$ cat src/rtl/mux_8_1_sched.sv
`default_nettype none
// ============================================================================
// Module   : mux_8_1_sched
// Brief    : Round-robin scheduler driving the select of a shared 8:1 mux.
//            Grants are registered and one-hot, end on owner release or on
//            a hold-limit timeout, and are separated by one dead (GAP) cycle
//            so the mux select never changes under an asserted grant.
// Options  : MUX_8_1_SCHED_PRIO_EN - when defined, requester 0 always wins
//            arbitration; requesters 1-7 share round-robin among themselves.
// Revision : 1.0 - initial release
// ============================================================================
module mux_8_1_sched #(
  parameter int HOLD_CYCLES = 4
) (
  input  logic       clk,
  input  logic       reset,
  input  logic [7:0] req,
  output logic [2:0] s,
  output logic [7:0] gnt,
  output logic       busy,
  output logic       expired
);

  // Last cycle index of a grant; reaching it while still requested ends the grant.
  localparam logic [7:0] c_HOLD_LAST = 8'(HOLD_CYCLES - 1);

  typedef enum logic [1:0] {
    ST_IDLE  = 2'd0,
    ST_GRANT = 2'd1,
    ST_GAP   = 2'd2
  } state_t;

  state_t     r_state;
  logic [2:0] r_s;
  logic [7:0] r_gnt;
  logic       r_busy;
  logic       r_expired;
  logic [2:0] r_last;
  logic [7:0] r_hold_cnt;

  logic [2:0] w_win;
  logic       w_found;
  logic [2:0] w_cand;

  assign s       = r_s;
  assign gnt     = r_gnt;
  assign busy    = r_busy;
  assign expired = r_expired;

  // Pick the winner: first set request at or after last+1, wrapping upward.
  // The final candidate (offset 8) is the previous owner itself, so a timed-out
  // owner is re-granted only when nobody else is requesting.
  always_comb begin
    w_win   = 3'd0;
    w_found = 1'b0;
    w_cand  = 3'd0;
`ifdef MUX_8_1_SCHED_PRIO_EN
    // Index 0 overrides the rotation; with req[0] low the loop below can never
    // select 0, which leaves 1-7 rotating among themselves.
    if (req[0]) begin
      w_win   = 3'd0;
      w_found = 1'b1;
    end
`endif
    for (int i = 1; i <= 8; i++) begin
      w_cand = r_last + 3'(i);
      if (!w_found && req[w_cand]) begin
        w_win   = w_cand;
        w_found = 1'b1;
      end
    end
  end

  // Scheduler state machine; all outputs are registered here.
  always_ff @(posedge clk) begin
    if (reset) begin
      r_state    <= ST_IDLE;
      r_s        <= 3'd0;
      r_gnt      <= 8'd0;
      r_busy     <= 1'b0;
      r_expired  <= 1'b0;
      r_last     <= 3'd7;
      r_hold_cnt <= 8'd0;
    end else begin
      r_expired <= 1'b0;
      case (r_state)
        ST_IDLE, ST_GAP: begin
          if (w_found) begin
            r_state    <= ST_GRANT;
            r_gnt      <= 8'b1 << w_win;
            r_s        <= w_win;
            r_last     <= w_win;
            r_hold_cnt <= 8'd0;
            r_busy     <= 1'b1;
          end else begin
            r_state <= ST_IDLE;
            r_gnt   <= 8'd0;
            r_busy  <= 1'b0;
          end
        end
        ST_GRANT: begin
          r_hold_cnt <= r_hold_cnt + 8'd1;
          if (!req[r_s]) begin
            // Owner released: no timeout pulse even if the limit was also hit.
            r_state <= ST_GAP;
            r_gnt   <= 8'd0;
            r_busy  <= 1'b0;
          end else if (r_hold_cnt == c_HOLD_LAST) begin
            r_state   <= ST_GAP;
            r_gnt     <= 8'd0;
            r_busy    <= 1'b0;
            r_expired <= 1'b1;
          end
        end
        default: begin
          r_state <= ST_IDLE;
          r_gnt   <= 8'd0;
          r_busy  <= 1'b0;
        end
      endcase
    end
  end

endmodule
`default_nettype wire

$ cat config.mk
export PLATFORM = ihp-sg13g2
export DESIGN_NAME = mux_8_1_sched
export DESIGN_NICKNAME = d
export VERILOG_FILES = /design/src/rtl/mux_8_1_sched.sv
export SDC_FILE = /design/constraint.sdc
export NUM_CORES = 1
export LEC_CHECK = 0
export BUFFER_PORTS_ARGS = -buffer_cell sg13g2_buf_2
export CAP_MARGIN = 20
export CORE_UTILIZATION = 35
export DETAILED_ROUTE_END_ITERATION = 8
export PLACE_DENSITY = 0.58
export RECOVER_POWER = 25
export SETUP_SLACK_MARGIN = 0.1
export SLEW_MARGIN = 20
export SYNTH_ARGS = -nofsm -noshare
export SYNTH_HDL_FRONTEND = slang
export SYNTH_SLANG_ARGS = --single-unit
$ cat constraint.sdc
create_clock -name clk -period 2.41 [get_ports clk]
set_input_delay 0.482 -clock clk [delete_from_list [all_inputs] [get_ports clk]]
set_output_delay 0.482 -clock clk [all_outputs]
set_load 0.01 [all_outputs]
==> impl_results.md, run 1 <==
* HP Class: flop to flop
* Worst r2r dst: gnt[0]$_SDFFE_PP0P_
* Pin count of the biggest net entering global routing at 9
* Hold Path End: gnt[3]$_SDFFE_PP0P_
* CTS root buf: buf_4
* Syn Area/Cell at 15.3 µm²
* Peak VDD IR at 4.95 mV
* Slew @ Worst Pin at 0.319 ns
* Core box area at 10900 µm²
* Final Cycle Share at 84.9%
* Min cycle time layout at 2.05 ns
* Number of global-route vias before repair at 2091
* Wire per inst at 22.7 µm
* Ys Warns at 1
* Metal2 WL at 3980 µm
* CP Data Required Time at 2.49 ns
* Sequential fraction of the synthesis area at 30.6%
* Hold buffers post-CTS at 0
* Setup TNS Final at 0 ns
* IO buf count at 22
* GPL Wtd Cong at 0.476
* Maximum Capacitance Violations at 0
* CP Max Fanout at 8
* Setup ws final at 0.363 ns
* Largest cells by area after synthesis: dfrbpq_1 (31%), mux4_1 (8.6%), a21oi_1 (5.7%), mux2_1 (5.4%), nand2_1 (4.2%)
* CP Data Arrival Time at 2.13 ns
* Area of the die at 20200 µm²
* FF-to-FF setup slack at 0.36 ns
* Hold_sp: gnt[3]$_SDFFE_PP0P_
* Gr usage total at 5.21%
* # fillers at 722
* 1st-pass router iterations at 4
* Library cells used by synthesis at 36
* Number of diodes at 0
* Top cell type by total area after synthesis: dfrbpq_1
* Fin util at 40.3%
* Outcome: complete, no violations
* Clock sinks at 25
* Final instance area at 4380 µm²
* TritonCTS clock tree: done
* Htree depth at 2
* Crit path launch type: flop
* Fmax at 489 MHz
* Final clock skew at 0.00566 ns
* Starting DRT DRC Count at 96
* Pre-CTS setup slack at 0.185 ns
* First-pass GRT wire length at 12300 µm
* Vias per std cell at 6.28
* Total Wirelength at 7380 µm
* Routed wl Metal4 at 109 µm
* Synth top area share at 30.6%
* Crit. End Element: flop
* CTS Buf Count at 5
* PD cells at 479 nW/µm²
* Finished Layout Cells at 325
* Placement Cell Area at 4290 µm²
* Post-synthesis cell count at 261
* Initial Util at 36.8%
* Clock slew at reported path FFs at 0.05 ns
* Final hold vios at 0
* Total number of vias at 2042
* CP Class: flop to flop
* Post-route DRC at 0
* Die Y at 142 µm
* R2R depth at 10
* GR Overflow Total at 0
* CTS Buffer Depth at 2
* Syn Std Cell Area at 4000 µm²
* P_leak at 0.416 µW
* Normalized max-slew margin at 87.3%
* Final net count at 334
* I/O pin count at 23
* Die width at 142 µm
* Final setup vio count at 0
* Fraction of layout cells with a size suffix above 1 at 8.62%
* Tap cells at 0
* Placed Instances at 315
* Synth-to-Final Area Change at 9.33%
* Site row count at 27
* RSZ-0062 raised after global routing: no
* Pins over their fanout limit at 0
* FF-to-FF Start: r_last[1]$_SDFFE_PP1P_
* Skew-Pair Late Insertion Delay at 0.19 ns
* Hold depth at 2
* Antenna Violating Nets Remaining at 0
* Slew Limit Fails at 0
* Routed Metal3 length at 3290 µm
* Dpl hpwl at 5990 µm
* FF+latch count, synth at 25
* Initial antenna violation count at 0
[power breakdown]
part           internal, µW  switching, µW
clock                  80.5           92.7
sequential              694           69.0
combinational           541            620
total                  1320            782
[registers in the layout, summed over array words and instances (netlist names)]
name,flops
r_last,3
r_hold_cnt,8
gnt,8
busy,1
r_state,1
expired,1
s,3
[final cells by class]
type	count	area (µm²)	area share (%)
sequential	25	1230	28.0
tie	25	181	4.14
clock inverter	3	16.3	0.373
timing repair buffer	49	399	9.12
multi-input combinational	209	2430	55.5
inverter	9	50.8	1.16
clock buffer	5	72.6	1.66
[worst max-delay path by stage]
stage / slack [ns] / to / depth (start not counted) / start
after global placement: 0.19 / gnt[0]$_SDFFE_PP0P_ / 10 / r_last[1]$_SDFFE_PP1P_
after global routing: 0.10 / gnt[7]$_SDFFE_PP0P_ / 10 / r_last[1]$_SDFFE_PP1P_
final: 0.36 / gnt[0]$_SDFFE_PP0P_ / 10 / r_last[1]$_SDFFE_PP1P_
after detailed placement: 0.18 / gnt[4]$_SDFFE_PP0P_ / 10 / req[4]
after CTS: 0.17 / gnt[0]$_SDFFE_PP0P_ / 10 / r_last[1]$_SDFFE_PP1P_
after floorplan: 0.53 / gnt[4]$_SDFFE_PP0P_ / 10 / req[7]
[per-stage QoR]
step | total power (µW) | hold WS, ns
after floorplan | 1760 | 0.287
after global placement | 1940 | 0.276
after detailed placement | 1930 | 0.275
after CTS | 2110 | 0.294
after global routing | 2260 | 0.308
final | 2100 | 0.285
[cell usage after synthesis, drive strengths merged]
master and n:
a21o 11, a21oi 26, a221oi 6, a22oi 1
and2 13, and3 5, and4 2, buf 17
dfrbpq 25, inv 9, mux2 12, mux4 9
nand2 23, nand2b 8, nand3 15, nand3b 6
nand4 5, nor2 16, nor2b 5, nor3 9
nor4 8, o21ai 18, or2 3, or3 1
or4 4, tiehi 1, xnor2 1, xor2 2
[worst max-delay path, stage by stage, from the launching register on]
cell      delay [ns]
dfrbpq_2        0.27
buf_8           0.12
buf_1           0.16
or3_1           0.14
nand2_1         0.09
a221oi_1        0.27
nand3b_1        0.20
nand2_1         0.08
a221oi_1        0.11
or4_1           0.34
a21o_1          0.14
[cell usage in the layout, fill, tap and decap left out, types with 12 or more instances in the layout]
master    instances
a21oi_1          25
and2_1           13
buf_1            33
buf_2            15
dfrbpq_1         24
mux2_1           12
nand2_1          23
nand3_1          15
nor2_1           16
o21ai_1          18
tiehi            25
[logic make-up (layout without fill, tap and decap cells)]
kind of cell,count (synthesis),count (layout),synth area share (%)
simple gates,123,123,29.6
compound gates,62,62,16.0
buf+inv,26,66,8.52
flops,25,25,30.6
mux,21,21,14.0
xor+xnor,3,3,1.09
other cells,1,25,0.181
[layer usage]
metal	part of all wire, %	GRT usage, %	vias to the layer above
Metal5	0.014	0	-
Metal4	1.5	0	2
Metal3	45	8.47	42
Metal2	54	12.9	915
Metal1	-	-	1083
[timing repair]
action                     in CTS  in global routing
setup buffers                   0                  2
resized for setup               0                  1
setup endpoints to repair       0                 16
No activity file was read; power rests on OpenSTA's default activity.
==> run 2, diff against run 1 <==
--- a/config.mk
+++ b/config.mk
@@ -9,7 +9,7 @@
 export CAP_MARGIN = 20
 export CORE_UTILIZATION = 35
 export DETAILED_ROUTE_END_ITERATION = 8
-export PLACE_DENSITY = 0.58
+export PLACE_DENSITY = 0.6
 export RECOVER_POWER = 25
 export SETUP_SLACK_MARGIN = 0.1
 export SLEW_MARGIN = 20
==> constraint.sdc (replaced) <==
create_clock -name clk -period 1.7 [get_ports clk]
set_input_delay 0.34 -clock clk [delete_from_list [all_inputs] [get_ports clk]]
set_output_delay 0.34 -clock clk [all_outputs]
set_load 0.01 [all_outputs]
==> run 2 against run 1 <==
Against the previous run: the run now ends with setup timing unresolved; clock skew hardly changed; worst setup slack worse by 0.50 ns; count of clock-buffer cells in the layout stayed put; critical path type unchanged; critical endpoint is now gnt[1]$_SDFFE_PP0P_; largest cell class unchanged.
==> impl_results.md, run 2 (same netlist as run 1, synthesis figures left out) <==
* Crit path buf inv count at 4
* Slew @ Worst Pin at 0.222 ns
* P_leak at 0.371 µW
* Final hold vios at 0
* Most common cell after layout, fill and taps aside: buf_1
* Die width at 142 µm
* Final setup vio count at 19
* Hold buffers post-CTS at 0
* CTS Buffer Depth at 2
* TritonCTS clock tree: done
* Sw Pwr at 1310 µW
* Initial antenna violation count at 0
* Final Cycle Share at 108%
* Sequential share of power at 30.5%
* Outcome: finished with violations
* Net Sw Frac at 36.9%
* Total Wirelength at 8610 µm
* IO buf count at 22
* Initial Util at 36.8%
* Area of the die at 20200 µm²
* Skew-Pair Late Insertion Delay at 0.20 ns
* Post-route DRC at 0
* RSZ-0062 raised after global routing: yes
* Slew Limit Fails at 0
* Wire per inst at 21.1 µm
* First-pass GRT wire length at 13900 µm
* Setup ws final at -0.140 ns
* Starting DRT DRC Count at 131
* Fraction of layout cells with a size suffix above 1 at 17.6%
* Failing checks: setup timing
* Core box area at 10900 µm²
* Clock sinks at 25
* CP Max Fanout at 7
* CP Class: flop to flop
* Number of global-route vias before repair at 2327
* CP Data Required Time at 1.76 ns
* Normalized max-slew margin at 91.1%
* I/O pin count at 23
* Total number of vias at 2333
* Clk pwr share at 7.0%
* Area occupied by multi-input gates at 2550 µm²
* Slowest-stage cell, CP: dfrbpq_2
* Site row count at 27
* Most frequent cells in the layout: buf_1 (98), tiehi (25), buf_2 (25)
* 1st-pass router iterations at 4
* Synth-to-Final Area Change at 30.9%
* Crit. Startpoint: r_last[1]$_SDFFE_PP1P_
* Hold_sp: gnt[5]$_SDFFE_PP0P_
* Dpl hpwl at 6850 µm
* Antenna Violating Nets Remaining at 0
* # fillers at 690
* Max incr delay on CP at 0.24 ns
* Worst path cell trace: buf_8 -> mux4_1 -> nand2b_2 -> a221oi_1 -> buf_2 -> nand3b_1 -> buf_1 -> a21o_1 -> nand3_1 -> buf_1 -> nand3_1 -> o21ai_1
* GR Overflow Total at 0
* HP Class: flop to flop
* CTS root buf: buf_4
* Peak VDD IR at 5.51 mV
* Setup TNS Final at -1.40 ns
* Vias per std cell at 5.72
* Crit. End Element: flop
* FF+latch area at 1230 µm²
* Htree depth at 2
* PD cells at 677 nW/µm²
* Maximum Capacitance Violations at 0
* GPL Wtd Cong at 0.457
* Final hold slack at 0.284 ns
* Final net count at 417
* Number of diodes at 0
* CP Data Arrival Time at 1.90 ns
* CTS Buf Count at 5
* Crit path max-delay family: simple AND/OR/NAND/NOR gates
* FF-to-FF Start: r_last[1]$_SDFFE_PP1P_
* Pins over their fanout limit at 0
* Comb power frac at 62.5%
* Tap cells at 0
* Die Y at 142 µm
* Crit path launch type: flop
* Min cycle time layout at 1.84 ns
* Pin count of the biggest net entering global routing at 9
* Fmax at 543 MHz
* Gr usage total at 5.97%
* Clock slew at reported path FFs at 0.05 ns
* Final clock skew at 0.00529 ns
* Power Internal at 2240 µW
## run 2: changes by cell type in the layout (fill, tap and decap cells not counted), sizes merged
| cell | change |
|---|---|
| buf | +83 |
## run 2: final timing paths
path	endpoint	slack, ns	cells after the start
setup reg to reg	gnt[1]$_SDFFE_PP0P_	-0.14	12
hold reg to reg	gnt[5]$_SDFFE_PP0P_	0.28	2
hold / removal	gnt[5]$_SDFFE_PP0P_	0.28	2
setup / recovery	gnt[1]$_SDFFE_PP0P_	-0.14	12
## run 2: layer usage
layer	GRT usage (%)	wire length [µm]	up-vias
Metal2	15.4	4630	1045
Metal1	-	-	1255
Metal3	9.20	3850	33
Metal4	0	131	0
Metal5	0	0	-
## run 2: power groups by stage
stage / combinational [µW] / clock (µW) / sequential [µW]
final: 2220 / 248 / 1080
after floorplan: 1470 / 0 / 1070
after global placement: 1980 / 0 / 1090
after detailed placement: 2000 / 0 / 1090
after CTS: 2100 / 256 / 1090
after global routing: 2430 / 283 / 1100
## run 2: repair_timing
item | in CTS | in global routing
gates resized for setup | 13 | 18
pin swaps | 15 | 22
setup buffers | 8 | 10
endpoints found under the setup margin | 23 | 22
## run 2: cell type report
| type | instances | share of cell area [%] |
|---|---|---|
| Clock buffer | 5 | 1.38 |
| Clock inverter | 3 | 0.311 |
| Inverter | 9 | 1.21 |
| Multi-Input combinational cell | 209 | 48.6 |
| Sequential cell | 25 | 23.5 |
| Tie cell | 25 | 3.46 |
| Timing Repair Buffer | 132 | 21.6 |
## run 2: worst register-to-register path, stage delays in order (launching register included)
cell,delay [ns]
dfrbpq_2,0.24
buf_8,0.11
mux4_1,0.23
nand2b_2,0.12
a221oi_1,0.13
buf_2,0.12
nand3b_1,0.11
buf_1,0.10
a21o_1,0.12
nand3_1,0.09
buf_1,0.09
nand3_1,0.11
o21ai_1,0.13
## run 2: per-stage QoR
stage          utilization [%]  cell area, µm²  setup slack [ns]  std cells  power, µW
2_1_floorplan                -            4250            0.0186        285       2540
3_3_place_gp              44.8            4870            -0.288        382       3070
3_5_place_dp              44.8            4870            -0.302        382       3090
4_1_cts                   46.7            5080            -0.133        398       3440
5_1_grt                   48.2            5240            -0.242        408       3810
6_report                  48.2            5240            -0.140        408       3550
==> run 3, diff against run 2 <==
--- a/config.mk
+++ b/config.mk
@@ -7,6 +7,7 @@
 export LEC_CHECK = 0
 export BUFFER_PORTS_ARGS = -buffer_cell sg13g2_buf_2
 export CAP_MARGIN = 20
+export CORE_ASPECT_RATIO = 0.7
 export CORE_UTILIZATION = 35
 export DETAILED_ROUTE_END_ITERATION = 8
 export PLACE_DENSITY = 0.6
==> run 3 against run 2 <==
Against the previous run: the flow still finishes with violations (setup timing); die area up 0.59%; worst hold slack better by 0.011 ns; clock power up 4%; sequential cell count unchanged; largest power group unchanged; utilization up 0.55 points; count of clock-buffer cells in the layout unchanged.
==> impl_results.md, run 3 (same netlist as run 1, synthesis figures left out) <==
* PD cells at 686 nW/µm²
* Tap cells at 0
* Final net count at 428
* Hold_sp: gnt[2]$_SDFFE_PP0P_
* Max incr delay on CP at 0.23 ns
* Antenna Violating Nets Remaining at 0
* Hold buffers post-CTS at 0
* Failing checks: setup timing
* Grt Metal3 use at 11.2%
* Slew @ Worst Pin at 0.238 ns
* Final total power at 3700 µW
* Final clock skew at 0.00308 ns
* Slew Limit Fails at 0
* Initial Util at 36.2%
* Vias per std cell at 5.82
* Starting DRT DRC Count at 95
* Total number of vias at 2438
* FF-to-FF Start: r_last[1]$_SDFFE_PP1P_
* Fraction of layout cells with a size suffix above 1 at 18.6%
* Post-route DRC at 0
* IO buf count at 22
* Metal2 WL at 4400 µm
* I/O pin count at 23
* Skew-Pair Late Insertion Delay at 0.20 ns
* Worst path cell trace: buf_8 -> mux4_1 -> nand2b_2 -> a221oi_1 -> buf_2 -> nand3b_1 -> buf_2 -> a21o_1 -> nand3_1 -> buf_2 -> nand3_1 -> buf_1 -> nand2_1
* P_leak at 0.381 µW
* CP Max Fanout at 4
* Wire per inst at 21.8 µm
* Most frequent cells in the layout: buf_1 (92), buf_2 (37), tiehi (25)
* Core box area at 11100 µm²
* GPL Wtd Cong at 0.474
* Die Y at 124 µm
* Pre-CTS setup slack at -0.221 ns
* GR Overflow Total at 0
* Initial antenna violation count at 0
* Crit-path most repeated cell: buf_2
* Fmax at 532 MHz
* Metal2 Track Usage GR at 14.3%
* Maximum Capacitance Violations at 0
* Final hold vios at 0
* Outcome: finished with violations
* Routed Metal3 length at 4500 µm
* CTS Buffer Depth at 2
* HP Class: flop to flop
* Final setup vio count at 22
* Normalized max-slew margin at 90.5%
* First-pass GRT wire length at 15100 µm
* Crit. End Element: flop
* Fin util at 48.8%
* CP Class: flop to flop
* Slowest-stage cell, CP: dfrbpq_2
* Crit path launch type: flop
* CTS Buf Count at 5
* Pin count of the biggest net entering global routing at 9
* Min cycle time layout at 1.88 ns
* Layer with the highest usage: Metal2
* Peak VDD IR at 7.82 mV
* Number of diodes at 0
* Dpl hpwl at 7120 µm
* TritonCTS clock tree: done
* Site row count at 23
* Htree depth at 2
* Synth-to-Final Area Change at 34.7%
* Most common cell after layout, fill and taps aside: buf_1
* Clock slew at reported path FFs at 0.05 ns
* Setup TNS Final at -2.76 ns
* Clock sinks at 25
* Crit. Startpoint: r_last[1]$_SDFFE_PP1P_
* RSZ-0062 raised after global routing: yes
* Final Cycle Share at 111%
* Area of the die at 20300 µm²
* CP Data Required Time at 1.78 ns
* Pins over their fanout limit at 0
* Routed wl Metal4 at 224 µm
* Number of global-route vias before repair at 2559
* Setup ws final at -0.179 ns
* CP Data Arrival Time at 1.96 ns
* Gr usage total at 6.30%
* Final hold slack at 0.295 ns
* 1st-pass router iterations at 4
* FF-to-FF setup slack at -0.18 ns
* Die width at 163 µm
* Total Wirelength at 9120 µm
* CTS root buf: buf_4
* Global Route Metal4 Usage at 0%
-- run 3: cell count changes in the layout (fill, tap and decap cells not counted), sizes merged --
cell  previous run  this run
buf            137       148
-- run 3: worst max-delay path, delay by kind of cell, from the launching register on --
family	cells	cell delay (ns)
flops	1	0.23
simple gates	5	0.47
compound gates	2	0.30
buf+inv	5	0.55
mux	1	0.23
-- run 3: area by class of cell --
class	instances	area, µm²
repair buffers	143	1330
clock inverters	3	16.3
inverters	9	52.6
tie cells	25	181
clock buffers	5	72.6
multi-input cells	209	2510
fillers	671	5670
flip-flops and latches	25	1230
-- run 3: worst paths after layout --
check                           endpoint  cells past startpoint
setup / recovery  r_last[0]$_SDFFE_PP1P_                     13
hold / removal       gnt[2]$_SDFFE_PP0P_                      2
setup reg to reg  r_last[0]$_SDFFE_PP1P_                     13
hold reg to reg      gnt[2]$_SDFFE_PP0P_                      2
-- run 3: stage by stage --
step,area (µm²),std cells
5_1_grt,5390,419
6_report,5390,419
3_5_place_dp,4990,391
4_1_cts,5310,413
2_1_floorplan,4250,285
3_3_place_gp,4990,391
-- run 3: repair_timing --
action                     CTS  global route
setup endpoints to repair   23            23
gates resized for setup     18             9
setup buffers               14             6
pin swaps                   15            14
-- run 3: power by group --
group | total [µW] | switching [µW] | internal [µW]
Clock | 259 | 144 | 114
Combinational | 2380 | 1130 | 1240
Sequential | 1070 | 82.4 | 983
Total | 3700 | 1360 | 2340
-- run 3: per-layer routing --
metal	up-vias	part of all wire (%)
Metal2	1110	48
Metal1	1275	-
Metal5	-	0
Metal4	0	2.5
Metal3	53	49
